### src/rtl/fe_bp_ctrl_if.sv
// Fetch-stage next-PC bundle between the FE/AGEX pipeline and the branch-predictor controller.
// Latency: none; this file only groups wires.
// Backpressure: none; flush overrides the FE stall, and AGEX resolutions are dropped while the controller is busy.
//
// Ports:
//   Pipeline side (master) drives fe_pc and the agex_* resolution fields.
//   Controller side (slave) drives bp_pc, flush, pred_taken and busy.
interface fe_bp_ctrl_if #(
  parameter int DBITS = 32
);
  logic [DBITS-1:0] fe_pc;
  logic             agex_valid;
  logic [DBITS-1:0] agex_pc;
  logic             agex_taken;
  logic [DBITS-1:0] agex_target;
  logic             agex_pred_taken;
  logic [DBITS-1:0] agex_pred_target;
  logic [DBITS-1:0] bp_pc;
  logic             flush;
  logic             pred_taken;
  logic             busy;

  modport master (
    output fe_pc, agex_valid, agex_pc, agex_taken, agex_target,
           agex_pred_taken, agex_pred_target,
    input  bp_pc, flush, pred_taken, busy
  );

  modport slave (
    input  fe_pc, agex_valid, agex_pc, agex_taken, agex_target,
           agex_pred_taken, agex_pred_target,
    output bp_pc, flush, pred_taken, busy
  );
endinterface

### src/rtl/fe_bp_ctrl.sv
// Next-PC controller: direct-mapped BTB with 2-bit counters, trained by AGEX, plus a redirect/squash sequencer.
// Latency: bp_pc/pred_taken are combinational from fe_pc; a mispredict drives flush on the next cycle, and the next resolution is accepted 1+SQUASH_CYCLES cycles after that.
// Backpressure: none; AGEX resolutions arriving in REDIR or SQUASH are dropped (wrong path).
//
// Ports:
//   clk, reset   rising-edge clock; asynchronous active-low reset
//   bus (slave)  fe_pc/agex_* in; bp_pc, flush, pred_taken, busy out
//   stat_branches, stat_mispredicts  32-bit wrapping counters, present only when FE_BP_CTRL_STATS_EN is defined
module fe_bp_ctrl #(
  parameter int DBITS         = 32,
  parameter int BTB_IDX_BITS  = 4,
  parameter int SQUASH_CYCLES = 2
) (
  input  logic        clk,
  input  logic        reset,
  fe_bp_ctrl_if.slave bus
`ifdef FE_BP_CTRL_STATS_EN
  ,
  output logic [31:0] stat_branches,
  output logic [31:0] stat_mispredicts
`endif
);

  localparam int ENTRIES = 1 << BTB_IDX_BITS;
  localparam int TAG_W   = DBITS - BTB_IDX_BITS - 2;

  localparam logic [1:0] ST_RUN    = 2'd0;
  localparam logic [1:0] ST_REDIR  = 2'd1;
  localparam logic [1:0] ST_SQUASH = 2'd2;

  // BTB storage: valid and counters are reset; tag/target of invalid entries are don't-care.
  logic                    btb_vld [ENTRIES];
  logic [1:0]              btb_ctr [ENTRIES];
  logic [TAG_W-1:0]        btb_tag [ENTRIES];
  logic [DBITS-1:0]        btb_tgt [ENTRIES];

  logic [1:0]              state;
  logic [2:0]              sq_cnt;
  logic [DBITS-1:0]        redir_pc;

  // Fetch-side lookup.
  logic [BTB_IDX_BITS-1:0] fe_idx;
  logic [TAG_W-1:0]        fe_tag;
  logic                    fe_hit;
  logic                    lk_taken;
  logic [DBITS-1:0]        fe_seq;

  assign fe_idx   = bus.fe_pc[BTB_IDX_BITS+1:2];
  assign fe_tag   = bus.fe_pc[DBITS-1:BTB_IDX_BITS+2];
  assign fe_hit   = btb_vld[fe_idx] && (btb_tag[fe_idx] == fe_tag);
  assign lk_taken = fe_hit && btb_ctr[fe_idx][1];
  assign fe_seq   = bus.fe_pc + DBITS'(4);

  always_comb begin
    bus.flush      = 1'b0;
    bus.busy       = (state != ST_RUN);
    bus.pred_taken = lk_taken;
    bus.bp_pc      = lk_taken ? btb_tgt[fe_idx] : fe_seq;
    if (state == ST_REDIR) begin
      bus.flush      = 1'b1;
      bus.pred_taken = 1'b0;
      bus.bp_pc      = redir_pc;
    end
  end

  // AGEX resolution side.
  logic [BTB_IDX_BITS-1:0] ag_idx;
  logic [TAG_W-1:0]        ag_tag;
  logic                    ag_hit;
  logic                    accept;
  logic                    mispred;
  logic [DBITS-1:0]        correct_pc;
  logic [1:0]              ctr_cur;
  logic [1:0]              ctr_inc;
  logic [1:0]              ctr_dec;

  assign ag_idx     = bus.agex_pc[BTB_IDX_BITS+1:2];
  assign ag_tag     = bus.agex_pc[DBITS-1:BTB_IDX_BITS+2];
  assign ag_hit     = btb_vld[ag_idx] && (btb_tag[ag_idx] == ag_tag);
  assign accept     = bus.agex_valid && (state == ST_RUN);
  assign mispred    = accept &&
                      ((bus.agex_taken != bus.agex_pred_taken) ||
                       (bus.agex_taken && (bus.agex_target != bus.agex_pred_target)));
  assign correct_pc = bus.agex_taken ? bus.agex_target : (bus.agex_pc + DBITS'(4));
  assign ctr_cur    = btb_ctr[ag_idx];
  assign ctr_inc    = (ctr_cur == 2'b11) ? 2'b11 : ctr_cur + 2'b01;
  assign ctr_dec    = (ctr_cur == 2'b00) ? 2'b00 : ctr_cur - 2'b01;

  // Valid bits and counters. A taken miss allocates weakly-taken; a not-taken miss leaves the entry alone.
  always_ff @(posedge clk or negedge reset) begin
    if (!reset) begin
      for (int i = 0; i < ENTRIES; i++) begin
        btb_vld[i] <= 1'b0;
        btb_ctr[i] <= 2'b01;
      end
    end else if (accept) begin
      if (bus.agex_taken) begin
        btb_vld[ag_idx] <= 1'b1;
        btb_ctr[ag_idx] <= ag_hit ? ctr_inc : 2'b10;
      end else if (ag_hit) begin
        btb_ctr[ag_idx] <= ctr_dec;
      end
    end
  end

  // Tag/target payload carries no reset.
  always_ff @(posedge clk) begin
    if (accept && bus.agex_taken) begin
      btb_tag[ag_idx] <= ag_tag;
      btb_tgt[ag_idx] <= bus.agex_target;
    end
  end

  // Redirect sequencer: one flush cycle, then SQUASH_CYCLES cycles of ignoring AGEX.
  always_ff @(posedge clk or negedge reset) begin
    if (!reset) begin
      state    <= ST_RUN;
      sq_cnt   <= 3'd0;
      redir_pc <= '0;
    end else begin
      case (state)
        ST_RUN: begin
          if (mispred) begin
            state    <= ST_REDIR;
            redir_pc <= correct_pc;
          end
        end
        ST_REDIR: begin
          state  <= ST_SQUASH;
          sq_cnt <= 3'(SQUASH_CYCLES);
        end
        ST_SQUASH: begin
          if (sq_cnt <= 3'd1) begin
            state  <= ST_RUN;
            sq_cnt <= 3'd0;
          end else begin
            sq_cnt <= sq_cnt - 3'd1;
          end
        end
        default: state <= ST_RUN;
      endcase
    end
  end

`ifdef FE_BP_CTRL_STATS_EN
  always_ff @(posedge clk or negedge reset) begin
    if (!reset) begin
      stat_branches    <= 32'd0;
      stat_mispredicts <= 32'd0;
    end else begin
      if (accept)  stat_branches    <= stat_branches + 32'd1;
      if (mispred) stat_mispredicts <= stat_mispredicts + 32'd1;
    end
  end
`endif

endmodule

### src/flat_wrapper.sv
// flat-port wrapper written by rule: the top's interface ports become plain ports
module fe_bp_ctrl_flat 
#(
  parameter int DBITS         = 32,
  parameter int BTB_IDX_BITS  = 4,
  parameter int SQUASH_CYCLES = 2
)
  (clk, reset, bus_fe_pc, bus_agex_valid, bus_agex_pc, bus_agex_taken, bus_agex_target, bus_agex_pred_taken, bus_agex_pred_target, bus_bp_pc, bus_flush, bus_pred_taken, bus_busy);
  fe_bp_ctrl_if #(.DBITS(DBITS)) bus_i ();
  input  logic clk;
  input  logic reset;
  input wire logic [$bits(bus_i.fe_pc)-1:0] bus_fe_pc;
  input wire logic [$bits(bus_i.agex_valid)-1:0] bus_agex_valid;
  input wire logic [$bits(bus_i.agex_pc)-1:0] bus_agex_pc;
  input wire logic [$bits(bus_i.agex_taken)-1:0] bus_agex_taken;
  input wire logic [$bits(bus_i.agex_target)-1:0] bus_agex_target;
  input wire logic [$bits(bus_i.agex_pred_taken)-1:0] bus_agex_pred_taken;
  input wire logic [$bits(bus_i.agex_pred_target)-1:0] bus_agex_pred_target;
  output wire logic [$bits(bus_i.bp_pc)-1:0] bus_bp_pc;
  output wire logic [$bits(bus_i.flush)-1:0] bus_flush;
  output wire logic [$bits(bus_i.pred_taken)-1:0] bus_pred_taken;
  output wire logic [$bits(bus_i.busy)-1:0] bus_busy;
  assign bus_i.fe_pc = bus_fe_pc;
  assign bus_i.agex_valid = bus_agex_valid;
  assign bus_i.agex_pc = bus_agex_pc;
  assign bus_i.agex_taken = bus_agex_taken;
  assign bus_i.agex_target = bus_agex_target;
  assign bus_i.agex_pred_taken = bus_agex_pred_taken;
  assign bus_i.agex_pred_target = bus_agex_pred_target;
  assign bus_bp_pc = bus_i.bp_pc;
  assign bus_flush = bus_i.flush;
  assign bus_pred_taken = bus_i.pred_taken;
  assign bus_busy = bus_i.busy;
  fe_bp_ctrl #(.DBITS(DBITS), .BTB_IDX_BITS(BTB_IDX_BITS), .SQUASH_CYCLES(SQUASH_CYCLES)) u_core (.clk(clk), .reset(reset), .bus(bus_i));
endmodule
### config.mk
export PLATFORM = asap7
export DESIGN_NAME = fe_bp_ctrl_flat
export DESIGN_NICKNAME = d
export VERILOG_FILES = /design/src/rtl/fe_bp_ctrl_if.sv /design/src/rtl/fe_bp_ctrl.sv /design/src/flat_wrapper.sv
export SDC_FILE = /design/constraint.sdc
export NUM_CORES = 1
export LEC_CHECK = 0
export BUFFER_PORTS_ARGS = -buffer_cell BUFx2_ASAP7_75t_R
export CAP_MARGIN = 20
export CORE_ASPECT_RATIO = 2
export CORE_MARGIN = 1
export CORE_UTILIZATION = 63
export CORNER = TC
export CTS_CLUSTER_SIZE = 16
export DETAILED_ROUTE_END_ITERATION = 16
export GPL_TIMING_DRIVEN = 0
export PLACE_DENSITY = 0.94
export SETUP_SLACK_MARGIN = 40.0
export SLEW_MARGIN = 15
export SYNTH_ARGS = -nofsm -noshare
export SYNTH_HDL_FRONTEND = slang
export SYNTH_SLANG_ARGS = --single-unit
### constraint.sdc
# times in ps, capacitances in fF
create_clock -name clk -period 610 [get_ports clk]
set_input_delay 91.5 -clock clk [delete_from_list [all_inputs] [get_ports clk]]
set_output_delay 91.5 -clock clk [all_outputs]
set_load 1 [all_outputs]
* Yosys cells after proc, flatten, opt, wreduce, memory -nomap -nowiden
Memory sizes are Yosys's and may differ from the RTL's.
Index checks and enable logic that the tools add are counted.
** Word-level totals
- Word-level logic and storage cells :: 111
- Bits of input ports :: 133
- Memory bits (writable) :: 928
- Memories kept :: 2
- Bits in registers :: 85
- Latch bits :: 0
- Memory bits (read-only) :: 0
** Memory list
- u_core.btb_tgt :: depth 16, bits a word 32, read ports 1, clocked after memory_dff 0, write ports 1, line fe_bp_ctrl.sv:35 : logic [DBITS-1:0] btb_tgt [ENTRIES];
- u_core.btb_tag :: depth 16, bits a word 26, read ports 2, clocked after memory_dff 0, write ports 1, line fe_bp_ctrl.sv:34 : logic [TAG_W-1:0] btb_tag [ENTRIES];
** Operators by class
- Reduce and logical (&&, ||, !) cells :: 18
- Multiply operators :: 0
- Equality and inequality tests :: 9
- Muxes and demuxes :: 35
- Order comparisons :: 4
- Bitwise gates (word level) :: 3
- Add/subtract/negate cells :: 5
- Div/mod/pow operators :: 0
- Shift-type cells :: 0
** Operator list (number)
- two-way mux 32 bit :: 5
- adder 32 x 3 -> 32 bit, second input constant :: 2
- bitwise mux 32 bit :: 2
- == test 26 bit :: 2
- inequality test 32 bit :: 1
- two-way mux 2 bit :: 10
- binary-select mux 2 bit (select 4 bit) :: 2
- bitwise OR 16 bit :: 1
- >= comparator 5 bit, second input constant :: 2
- NOT 4 -> 5 bit :: 2
- two-way mux 1 bit :: 9
- binary-select mux 1 bit (select 4 bit) :: 2
- demux 2 bit (select 4 bit) :: 1
- logical AND 1 bit :: 8
- AND reduction 2 bit :: 4
- case mux 2 bit (3 select lines) :: 1
- case mux 3 bit (2 select lines) :: 1
- nonzero test 2 bit :: 3
- < comparator 5 x 1 -> 1 bit, second input constant :: 1
- demux 1 bit (select 4 bit) :: 1
- == test 2 bit, second input constant :: 2
- zero test 2 bit :: 2
- inequality test 2 x 1 -> 1 bit, second input constant :: 2
- <= comparator 3 x 1 -> 1 bit, second input constant :: 1
- other kinds (7) :: 7

* Longest topological paths before layout
Gate-level depths: netlist of run 1.
- Depth in word-level cells :: 9
- Mapped depth :: 15

* Worst setup path before layout of run 1
No wires, ideal clock.
- Path type :: input to output
- Start :: input bus_fe_pc[3]
- End :: output bus_bp_pc[31]
- Path slack :: 21.6 ps
- Required time :: 518.5 ps
- Stages on the path :: 12
- Arrival :: 496.9 ps
- Path buffers :: 2
- Cell sequence :: BUFx6f BUFx3 AND5x2 AND4x2 AND5x2 AND4x1 AND4x1 AND4x1 AND5x1 XNOR2x2 NAND2x1 AO31x2
** Between the ends
- Cells in the longest elaborated chain, start to end :: 8
- Elaborated cells between the ends (all ways) :: 15
** RTL lines
- start: declaration :: line flat_wrapper.sv:12 : input wire logic [$bits(bus_i.fe_pc)-1:0] bus_fe_pc;
- branches (longest 6 deep; another with memory (16 x 26 bit))
- two-way mux 32 bit * :: line fe_bp_ctrl.sv:58 : bus.bp_pc = lk_taken ? btb_tgt[fe_idx] : fe_seq;
- two-way mux 32 bit * :: line fe_bp_ctrl.sv:59 : if (state == ST_REDIR) begin
- end: declaration :: line flat_wrapper.sv:19 : output wire logic [$bits(bus_i.bp_pc)-1:0] bus_bp_pc;
Every way passes the cells marked *. The select of a mux whose other input is x is not followed.

* Worst setup path after layout of run 1
- Start :: input bus_fe_pc[3]
- End :: output bus_bp_pc[28]
The elaborated chain is that of the path after synthesis.

==> impl_metrics.yaml, run 1 <==
outcome:
  outcome: "finished with violations"
  violations: "negative setup slack"
layout:
  syn_to_final_growth_pct: 8.978
  diodes: 0
  postLayoutCoreUtil: 0.6907
  layout-drive-gt1-share: 0.2803
  nNetsFinal: 7320
floorplanning:
  die-area_sq_mm: 0.001469
  rows: 189
  fp.dieW_microns: 27.61
  start_util: 0.6338
  fp.coreArea_sq_mm: 0.001303
  die_h_microns: 53.21
  io_pins: 168
pwr:
  p_comb_frac: 0.335
  p_total_uw: 9467
  p_per_area_mw_per_mm2: 10520
  swShare: 0.3253
  power.switching_uw: 3080
  pwr-share-seq: 0.455
  ir_drop_uv: 4461
  total_leakage_power_uw: 0.7283
  p_int_uw: 6386
  clock_power_share: 0.210
logic_synthesis:
  syn-instance-count: 6846
  yosysWarnings: 1
  ys_seq_elements: 1013
  synth_seq_area_share: 0.3666
  synth_area_per_cell_sq_um: 0.1207
  synth_flop_cell: "DFFHQNx1"
  ys_types: 47
  synthArstFlopShare: 0.08391
  syn_area_sq_um: 826.1
timing:
  worstMarginPinSlew_ps: 159.0
  post-route-period-util: 1.154
  slew_viol_final: 0
  fmax_ghz: 1.421
  final_hold_viol_count: 0
  rsz0062_at_grt: "true"
  worst_clock_skew_ps: 10.72
  min_period_ps: 703.9
  slew_headroom: 0.5031
  setup_viol: 33
  fin_ws_ps: -93.90
grt:
  grt-ovfl-total: 0
  grt_pass1_vias: 64630
  grt_pass1_wl_mm: 45.92
  grt_max_degree: 31
  grt_usage: 0.2755
placed_design:
  place_congestion: 0.9549
  hpwl_mm: 26.77
  numPortBuffers: 120
critical_path:
  worst_ep_required_time_ps: 519
  max_stage_delay_ps: 47
  cp.arrival_ps: 612
  cp-end-kind: "output pin"
  crit_family: "simple AND/OR/NAND/NOR gates"
  crit_fanout: 10
  crit_top_cell: "BUFx6f"
  cp.buffers_inverters: 7
  path_class: "primary input to output pin"
  start_kind: "primary input"
  cp_cell_sequence: "BUFx2, BUFx6f, NOR2x2, BUFx6f, AOI22x1, AO21x1, AO33x2, OR5x1, OR4x1, OR4x1, BUFx3, BUFx6f, BUFx12f, NAND2x1, AO31x2, BUFx2"
  critPathSlowestCell: "OR5x1"
routing:
  drc: 0
  num_vias: 75040
  first_iter_violations: 2662
  antenna_left: 0
  first_pass_iters: 7
  drt-total-wl_mm: 35.31
  avgRoutedWirePerCell_microns: 4.595
  vias_per_cell: 9.767
clocking:
  cts_root_buf: "BUFx16f"
  clk-insertion-delay-late_ps: 100
  clk_pin_slew_ps: 14
  clockBufferDepth: 3
  cts_tree: "built"
  htreeDepth: 3
  cts.sinks: 1013
  numCtsBuffers: 73
job:
  maxCapViolations: 0
min_path:
  hold_class: "primary input to async pin"
==> final timing paths <==
kind | from | endpoint | slack (ps) | cells past startpoint
hold / removal | reset | u_core.btb_ctr[25]$_DFFE_PN0P_ | 26 | 3
min in group clk | bus_agex_target[0] | u_core.btb_tgt[11][0]$_DFFE_PP_ | 32 | 2
max in group asynchronous | reset | u_core.btb_vld[14]$_DFFE_PN0P_ | 470 | 5
setup reg to reg | u_core.state[1]$_DFFE_PN0P_ | u_core.btb_vld[11]$_DFFE_PN0P_ | 80 | 9
hold reg to reg | u_core.redir_pc[0]$_DFFE_PN0P_ | u_core.redir_pc[0]$_DFFE_PN0P_ | 61 | 1
setup / recovery | bus_fe_pc[3] | bus_bp_pc[28] | -94 | 16
==> what timing repair did <==
item                       in CTS  in global routing
gates cloned                    0                  5
setup buffers                   6                 45
pin swaps                       1                 19
hold buffers                    3                  0
hold endpoints to repair       14                  0
setup endpoints to repair      33                 33
gates resized for setup        55                139
==> worst reg2reg max path, stage by stage, from the launching register on <==
cell	delay, ps
DFFASRHQNx1	54
BUFx2	39
AND3x1	65
AND2x2	47
BUFx2	40
AND3x1	59
BUFx2	60
BUFx2	54
BUFx2	52
OR2x2	36
==> routing by layer <==
metal,wire [microns],GRT usage,vias up,part of all wire
M4,5433,0.1003,3694,0.15
M2,6329,0.3930,36710,0.18
M1,-,-,23550,-
M3,15100,0.5142,10190,0.43
M7,1384,0.07515,-,0.039
M5,6593,0.3131,583,0.19
M6,461,0.01334,312,0.013
==> cell usage after synthesis, types with 2 or more instances <==
cell / instances / area, sq um
AND2x2: 157 / 13.73
AND3x1: 156 / 13.65
AND4x1: 22 / 2.245
AND5x1: 7 / 0.8165
AND5x2: 5 / 1.458
AO211x2: 7 / 1.633
AO21x1: 1097 / 95.97
AO221x1: 15 / 2.187
AO22x1: 27 / 3.543
AO31x2: 35 / 8.165
AO32x1: 20 / 2.333
AO33x2: 22 / 3.208
AOI211x1: 12 / 2.100
AOI21x1: 43 / 5.016
AOI221x1: 2 / 0.4082
AOI22x1: 7 / 1.021
BUFx2: 615 / 44.83
BUFx3: 29 / 2.537
BUFx6f: 6 / 0.8748
DFFASRHQNx1: 85 / 32.22
DFFHQNx1: 928 / 270.6
INVx1: 571 / 24.98
INVx2: 2 / 0.1166
NAND2x1: 740 / 64.74
NAND3x1: 10 / 1.604
NOR2x1: 939 / 82.14
NOR3x1: 5 / 0.8019
OA211x2: 586 / 68.35
OA21x2: 112 / 11.43
OA31x2: 5 / 1.094
OA33x2: 8 / 1.166
OAI21x1: 100 / 11.66
OAI22x1: 17 / 2.479
OR2x2: 42 / 3.674
OR3x1: 272 / 23.79
OR4x1: 43 / 4.389
OR5x1: 8 / 0.9331
XNOR2x1: 2 / 0.3499
XNOR2x2: 44 / 7.057
XOR2x2: 36 / 5.774
==> cell usage in the layout (no fill, tap or decap), types with 7 or more instances in the layout <==
cell,synthesis,layout
AO32x1,20,19
AOI21x1,43,43
AO221x1,15,15
BUFx6f,6,29
AND4x1,22,21
DFFHQNx1,928,922
OAI22x1,17,17
NAND2x1,740,737
OAI21x1,100,100
AO31x2,35,35
TIEHIx1,1,85
OR4x1,43,43
DFFASRHQNx1,85,85
OA33x2,8,8
AO21x1,1097,1096
BUFx3,29,99
AOI211x1,12,12
OR2x2,42,42
XNOR2x2,44,44
BUFx4f,1,18
AOI22x1,7,7
BUFx2,615,686
NAND3x1,10,10
OR3x1,272,271
OA21x2,112,112
OR5x1,8,8
XOR2x2,36,36
NOR2x1,939,937
AND2x2,157,151
BUFx12f,0,15
AND3x1,156,156
OA211x2,586,586
AND5x1,7,7
AO211x2,7,7
AO22x1,27,22
BUFx16f,0,11
AO33x2,22,22
BUFx24,0,65
INVx1,571,567
==> cells by family (layout without fill, tap and decap cells) <==
group / count (synthesis) / after routing / share of synthesized area
flip-flops: 1013 / 1013 / 0.3666
buffers and inverters: 1224 / 1503 / 0.08891
AND/OR/NAND/NOR: 2408 / 2409 / 0.2594
XOR/XNOR: 82 / 82 / 0.01595
other: 1 / 85 / 0.00005295
AO/OA/AOI/OAI: 2118 / 2118 / 0.2691
==> metrics by stage <==
| stage | hold WS, ps | std cells | setup WS, ps | TNS, ps | cell area (sq um) |
|---|---|---|---|---|---|
| CTS | 12.49 | 7633 | -76.69 | -2317 | 891.2 |
| detailed placement | 60.31 | 7526 | -111.8 | -4275 | 853.7 |
| finish | 25.80 | 7683 | -93.90 | -2820 | 900.3 |
| global route | 20.79 | 7683 | -81.39 | -2441 | 900.3 |
| global placement | 59.95 | 7523 | -113.8 | -4324 | 852.7 |
| floorplan | 58.17 | 6930 | 39.17 | 0 | 830.2 |
==> registers in the layout, summed over array words and instances, names as in the netlist <==
register	flops
u_core.state	2
u_core.sq_cnt	3
u_core.btb_tgt	512
u_core.btb_vld	16
u_core.btb_tag	416
u_core.btb_ctr	32
u_core.redir_pc	32
==> layout make-up <==
type	instances	area (sq um)
Timing Repair Buffer	181	15.22
Clock buffer	91	32.60
Multi-Input combinational cell	4609	450.8
Sequential cell	1013	302.9
Tie cell	85	3.718
Fill cell	6060	403.1
Tap cell	473	13.79
Clock inverter	7	2.974
Buffer	651	53.07
Inverter	573	25.22
==> power groups by stage <==
| stage | clock [uW] | combinational, uW | sequential (uW) |
|---|---|---|---|
| after floorplan | 0 | 2520 | 4180 |
| after global placement | 0 | 2910 | 4310 |
| after detailed placement | 0 | 2970 | 4330 |
| after CTS | 1950 | 3010 | 4280 |
| after global routing | 2010 | 3210 | 4330 |
| final | 1990 | 3170 | 4310 |
No activity file was read; power rests on OpenSTA's default activity.
==> run 2, diff against run 1 <==
--- a/config.mk
+++ b/config.mk
@@ -9,12 +9,13 @@
 export CAP_MARGIN = 20
 export CORE_ASPECT_RATIO = 2
 export CORE_MARGIN = 1
-export CORE_UTILIZATION = 63
+export CORE_UTILIZATION = 64
 export CORNER = TC
+export CTS_BUF_LIST = BUFx4_ASAP7_75t_R BUFx8_ASAP7_75t_R
 export CTS_CLUSTER_SIZE = 16
 export DETAILED_ROUTE_END_ITERATION = 16
 export GPL_TIMING_DRIVEN = 0
-export PLACE_DENSITY = 0.94
+export PLACE_DENSITY = 0.95
 export SETUP_SLACK_MARGIN = 40.0
 export SLEW_MARGIN = 15
 export SYNTH_ARGS = -nofsm -noshare
==> constraint.sdc (replaced) <==
# times in ps, capacitances in fF
create_clock -name clk -period 610 [get_ports clk]
set_input_delay 0 -clock clk [delete_from_list [all_inputs] [get_ports clk]]
set_output_delay 0 -clock clk [all_outputs]
set_load 1 [all_outputs]
==> run 2 against run 1 <==
  * Sequential power about the same
  * Worst hold slack lost 23 ps
  * Non-clock buffer count grew 235
  * Power fell by 4.0%
  * The flow still finishes with violations (negative setup slack)
  * Highest routed layer unchanged
==> impl_metrics.yaml, run 2 (synthesized netlist as in run 1, its figures left out) <==
timing:
  slew_viol_final: 0
  fin_ws_ps: -2.694
  min_period_ps: 612.7
  tns_ps: -6.081
  rsz0062_at_grt: "true"
  setup_viol: 3
  slew_headroom: 0.5294
  final_hold_viol_count: 0
  worst_clock_skew_ps: 13.18
  worstMarginPinSlew_ps: 150.6
  post-route-period-util: 1.004
  fmax_ghz: 1.632
layout:
  n_fill_cell: 5856
  largestRegisters: "u_core.btb_tgt x512, u_core.btb_tag x416"
  syn_to_final_growth_pct: 9.393
  regMostFlops: "u_core.btb_tgt"
  final_common_cell: "AO21x1"
  layout-drive-gt1-share: 0.3095
  diodes: 0
  most-common-layout-cells: "AO21x1, BUFx2, NOR2x1, DFFHQNx1, NAND2x1"
  nNetsFinal: 7584
  largest_reg_flops: 512
floorplanning:
  start_util: 0.6461
  rows: 187
  die-area_sq_mm: 0.001447
  fp.dieW_microns: 27.40
  fp.coreArea_sq_mm: 0.001279
  die_h_microns: 52.81
  io_pins: 168
critical_path:
  crit_fanout: 10
  cp_cell_sequence: "NAND2x1, OA211x2, AOI211x1, AO221x1, AO32x1, OR4x1, OR4x1, OR4x1, BUFx6f, BUFx6f, OR3x1, AO31x2, BUFx2"
  r2r_cells: 9
  cp.arrival_ps: 613
  crit_top_cell: "OR4x1"
  critical_path.startpoint: "u_core.btb_vld[13]$_DFFE_PN0P_"
  worst_ep_required_time_ps: 610
  critical_path_depth: 13
  max_stage_delay_ps: 77
  r2r_slack_ps: 73
  setup.worst_path.end: "bus_bp_pc[20]"
  cp.buffers_inverters: 3
  critPathSlowestCell: "DFFASRHQNx1"
  reg2reg_from: "u_core.state[1]$_DFFE_PN0P_"
  path_class: "flop to output pin"
  crit_family: "simple AND/OR/NAND/NOR gates"
  cp-end-kind: "output pin"
  start_kind: "flop"
  reg2reg_to: "u_core.btb_vld[10]$_DFFE_PN0P_"
grt:
  grt_max_degree: 33
  grt-ovfl-total: 0
  grt_usage: 0.2836
  m2_usage: 0.3973
  busiest_layer: "M3"
  grt_pass1_wl_mm: 46.87
  grt_pass1_vias: 67170
  grt_use_m3: 0.5226
  grtUsagem4: 0.1230
routing:
  avgRoutedWirePerCell_microns: 4.464
  antenna_left: 0
  first_iter_violations: 2808
  drt-total-wl_mm: 35.75
  num_vias: 76870
  vias_per_cell: 9.598
  drc: 0
  first_pass_iters: 8
clocking:
  clk_pin_slew_ps: 18
  cts_tree: "built"
  cts_root_buf: "BUFx8"
  clk-insertion-delay-late_ps: 115
  cts.sinks: 1013
  numCtsBuffers: 103
  htreeDepth: 3
  clockBufferDepth: 3
outcome:
  violations: "negative setup slack"
  outcome: "finished with violations"
pwr:
  ir_drop_uv: 3488
  p_per_area_mw_per_mm2: 10050
  total_leakage_power_uw: 0.7133
  p_total_uw: 9085
placed_design:
  numPortBuffers: 120
  place_congestion: 0.9269
  hpwl_mm: 26.05
job:
  maxCapViolations: 0
min_path:
  hold_class: "primary input to flop"
==> run 2: cell count changes in the layout (fill, tap and decap cells not counted), sizes merged <==
| cell | delta |
|---|---|
| CKINVDC | -6 |
| BUF | +305 |
| INV | +33 |
| NOR2 | -1 |
==> run 2: per-stage QoR <==
stage	std cells	cell area (sq um)	setup WS [ps]	util	hold slack (ps)
after floorplan	6930	829.8	197.5	-	-26.67
after global placement	7518	852.2	76.40	0.6664	43.17
after detailed placement	7520	852.8	73.37	0.6670	11.43
after CTS	7995	902.4	20.32	0.7057	0.4326
after global routing	8009	903.7	2.969	0.7067	2.189
final	8009	903.7	-2.694	0.7067	3.233
==> run 2: layout make-up <==
type	instances	area (sq um)	area share
plain buffers	651	48.54	0.05371
clock buffers	161	25.84	0.02859
clock inverters	34	2.843	0.003146
inverters	573	25.11	0.02778
multi-input cells	4608	449.8	0.4977
flip-flops and latches	1013	302.9	0.3352
well taps	468	13.65	0.01510
tie cells	85	3.718	0.004114
repair buffers	416	31.32	0.03465
==> run 2: repair_timing <==
action,CTS,global route
endpoints found under the hold margin,883,0
endpoints found under the setup margin,33,33
setup buffers,14,14
gates resized for setup,7,6
hold buffers,266,0
pin swaps,1,1
==> run 2: worst min-delay path by stage <==
stage | startpoint | endpoint | cells past startpoint
final | bus_agex_target[16] | u_core.btb_tgt[8][16]$_DFFE_PP_ | 5
after global routing | bus_agex_pc[26] | u_core.redir_pc[26]$_DFFE_PN0P_ | 6
after CTS | bus_agex_pc[2] | u_core.btb_ctr[1]$_DFFE_PN0P_ | 5
after detailed placement | reset | u_core.btb_ctr[21]$_DFFE_PN0P_ | 1
after global placement | bus_agex_pc[28] | u_core.btb_tag[14][22]$_DFFE_PP_ | 2
after floorplan | reset | u_core.btb_ctr[0]$_DFFE_PN1P_ | 0
==> run 2: metal layers <==
layer  part of all wire  routed length, microns
M2                 0.18                    6320
M7                0.034                    1233
M5                 0.19                    6845
M4                 0.17                    5973
M3                 0.42                   14920
M6                0.013                     461
==> run 2: where the power goes <==
part	internal, uW	switching, uW
clock network	826	755
registers	3460	827
logic	1720	1490
==> run 2: worst register-to-register path, stage by stage (launching register included) <==
cell,delay [ps]
DFFASRHQNx1,55
BUFx2,39
AND3x1,64
AND2x2,48
BUFx2,42
AND3x1,66
BUFx2,61
BUFx2,54
BUFx2,52
OR2x2,37
==> run 3, diff against run 2 <==
--- a/config.mk
+++ b/config.mk
@@ -5,11 +5,12 @@
 export SDC_FILE = /design/constraint.sdc
 export NUM_CORES = 1
 export LEC_CHECK = 0
+export ABC_AREA = 1
 export BUFFER_PORTS_ARGS = -buffer_cell BUFx2_ASAP7_75t_R
 export CAP_MARGIN = 20
 export CORE_ASPECT_RATIO = 2
 export CORE_MARGIN = 1
-export CORE_UTILIZATION = 64
+export CORE_UTILIZATION = 65
 export CORNER = TC
 export CTS_BUF_LIST = BUFx4_ASAP7_75t_R BUFx8_ASAP7_75t_R
 export CTS_CLUSTER_SIZE = 16
==> run 3 against run 2 <==
  * The flow now finishes without violations
  * Clock skew fell by 0.57 ps
  * Maximum frequency is 4.3% higher
  * Critical path type is now primary input to output pin
  * Cell count up 16%
  * Sequential power is 21% lower
  * Sequential cell count unchanged
  * Combinational power down 18%
  * Non-clock buffer count is 64 higher
  * Final area increased by 14%
  * Worst hold slack got worse by 0.97 ps
==> impl_metrics.yaml, run 3 <==
layout:
  layout-drive-gt1-share: 0.2278
  largest_reg_flops: 512
  nNetsFinal: 8880
  syn_to_final_growth_pct: 9.048
  multi_input_area_sq_um: 538.6
  regMostFlops: "u_core.btb_tgt"
  n_fill_cell: 6214
  largestRegisters: "u_core.btb_tgt x512, u_core.btb_tag x416"
  most-common-layout-cells: "NOR2x1, INVx1, DFFHQNx1, AO21x1, BUFx2"
  ff_latch_area_sq_um: 302.8
  final_common_cell: "NOR2x1"
  diodes: 0
logic_synthesis:
  yosys.area.top_type: "DFFHQNx1"
  synth_flop_cell: "DFFHQNx1"
  synth_seq_area_share: 0.3214
  ys_types: 47
  synth_area_per_cell_sq_um: 0.1171
  synth_top_area_frac: 0.2872
  synth.most_common_cell: "NOR2x1"
  yosys-top-cells-area: "DFFHQNx1, NOR2x1, AO21x1, OAI21x1, NAND2x1"
  synthTopCellsByCount: "NOR2x1, INVx1, DFFHQNx1"
  yosysWarnings: 1
  syn_area_sq_um: 942.3
  syn-instance-count: 8046
  synthArstFlopShare: 0.08391
  ys_seq_elements: 1013
floorplanning:
  start_util: 0.6522
  fp.coreArea_sq_mm: 0.001445
  fp.dieW_microns: 28.92
  die-area_sq_mm: 0.001615
  io_pins: 168
  rows: 199
  die_h_microns: 55.85
critical_path:
  crit_top_cell: "BUFx2"
  path_class: "primary input to output pin"
  critPathSlowestCell: "BUFx2"
  max_stage_delay_ps: 73
  cp.arrival_ps: 588
  r2r_slack_ps: 80
  crit_fanout: 10
  worst_ep_required_time_ps: 610
  crit_family: "buffers and inverters"
  cp-end-kind: "output pin"
  cp.buffers_inverters: 7
  cp_cell_sequence: "BUFx2, INVx1, BUFx2, BUFx2, BUFx2, OAI21x1, AOI21x1, OAI21x1, NAND2x1, NOR2x1, NAND3x1, NOR2x1, INVx1, NOR2x1, NAND3x1, AOI21x1, BUFx2"
  start_kind: "primary input"
clocking:
  clk-insertion-delay-late_ps: 114
  cts_root_buf: "BUFx8"
  cts.sinks: 1013
  clockBufferDepth: 3
  htreeDepth: 3
  numCtsBuffers: 103
  cts_tree: "built"
  clk_pin_slew_ps: 18
grt:
  busiest_layer: "M3"
  grt_use_m3: 0.5645
  grtUsagem4: 0.1359
  grt_usage: 0.3145
  grt-ovfl-total: 0
  grt_pass1_vias: 77310
  grt_max_degree: 37
  m2_usage: 0.4256
  grt_pass1_wl_mm: 56.63
timing:
  tns_ps: 0
  slew_viol_final: 0
  setup_viol: 0
  worst_clock_skew_ps: 12.61
  post-route-period-util: 0.9632
  final_hold_viol_count: 0
  fmax_ghz: 1.702
  fin_ws_ps: 22.42
  worstMarginPinSlew_ps: 171.7
  hold_ws_ps: 2.263
  rsz0062_at_grt: "false"
  slew_headroom: 0.4634
  min_period_ps: 587.6
pwr:
  power.switching_uw: 2694
  p_comb_frac: 0.349
  ir_drop_uv: 2905
  swShare: 0.3560
  pwr-share-seq: 0.445
  clock_power_share: 0.206
  p_int_uw: 4873
  p_per_area_mw_per_mm2: 7365
  total_leakage_power_uw: 0.8497
job:
  maxCapViolations: 0
outcome:
  outcome: "completed"
placed_design:
  numPortBuffers: 138
  place_congestion: 0.8733
  dpl_worst_slack_ps: 53.48
  hpwl_mm: 32.75
routing:
  drc: 0
  avgRoutedWirePerCell_microns: 4.710
  num_vias: 88020
  first_pass_iters: 6
  vias_per_cell: 9.444
  first_iter_violations: 2597
  drt-total-wl_mm: 43.90
  antenna_left: 0
min_path:
  hold_class: "primary input to flop"
==> run 3: through the flow <==
step / util / power, uW / cells / instance area [sq um]
after CTS: 0.7090 / 7360 / 9291 / 1025
final: 0.7112 / 7568 / 9321 / 1028
after global routing: 0.7112 / 7603 / 9321 / 1028
after detailed placement: 0.6722 / 5831 / 8768 / 971.3
after global placement: 0.6717 / 5771 / 8766 / 970.6
after floorplan: - / 5363 / 8130 / 946.0
==> run 3: area by class of cell <==
class,instances,share of cell area
buffer,619,0.05174
multi-input combinational,5313,0.5241
tie,85,0.003618
sequential,1013,0.2947
inverter,1100,0.04729
tap,498,0.01413
timing repair buffer,512,0.03805
clock inverter,14,0.001263
clock buffer,167,0.02510
==> run 3: metal layers <==
layer	vias to the layer above	share of wire	routed length [microns]
M1	27320	-	-
M2	42530	0.16	7176
M3	12310	0.41	17950
M4	4865	0.17	7408
M5	639	0.20	8899
M6	369	0.012	536
M7	-	0.044	1934
==> run 3: kinds of logic (layout without fill, tap and decap cells) <==
kind of cell	Yosys count	count (layout)	share of synthesized area
compound gates	2759	2759	0.3137
xor+xnor	72	72	0.01227
other cells	1	85	0.00004642
flops	1013	1013	0.3214
buf+inv	1719	2412	0.1079
simple gates	2482	2482	0.2448
==> run 3: worst reg2reg max path, stage delays in order (launching register included) <==
cell and delay (ps):
DFFASRHQNx1 57, BUFx2 39, AND3x1 38, AND2x2 28, BUFx2 47, NAND2x1 88
BUFx2 97, BUFx2 79, OA21x2 44
==> run 3: worst paths after layout <==
kind / startpoint / end / cells past startpoint
setup / recovery: bus_fe_pc[4] / bus_bp_pc[9] / 17
max in group asynchronous: reset / u_core.sq_cnt[1]$_DFFE_PN0P_ / 10
hold / removal: bus_agex_pc[26] / u_core.redir_pc[26]$_DFFE_PN0P_ / 7
min in group asynchronous: reset / u_core.btb_ctr[2]$_DFFE_PN1P_ / 9
setup reg to reg: u_core.state[1]$_DFFE_PN0P_ / u_core.btb_tgt[3][26]$_DFFE_PP_ / 8
hold reg to reg: u_core.redir_pc[14]$_DFFE_PN0P_ / u_core.redir_pc[14]$_DFFE_PN0P_ / 1
==> run 3: repair_timing <==
| action | CTS | global route |
|---|---|---|
| hold buffers | 321 | 0 |
| cloned | 0 | 0 |
| gates resized for setup | 9 | 9 |
| endpoints found under the hold margin | 651 | 0 |
| pin swaps | 17 | 19 |
| setup endpoints to repair | 25 | 25 |
| setup buffers | 21 | 30 |
==> run 3: power by group through the flow <==
stage	Combinational, uW	Sequential [uW]	Clock [uW]
2_1_floorplan	1990	3370	0
3_3_place_gp	2360	3410	0
3_5_place_dp	2400	3430	0
4_1_cts	2510	3360	1490
5_1_grt	2660	3390	1560
6_report	2640	3370	1560
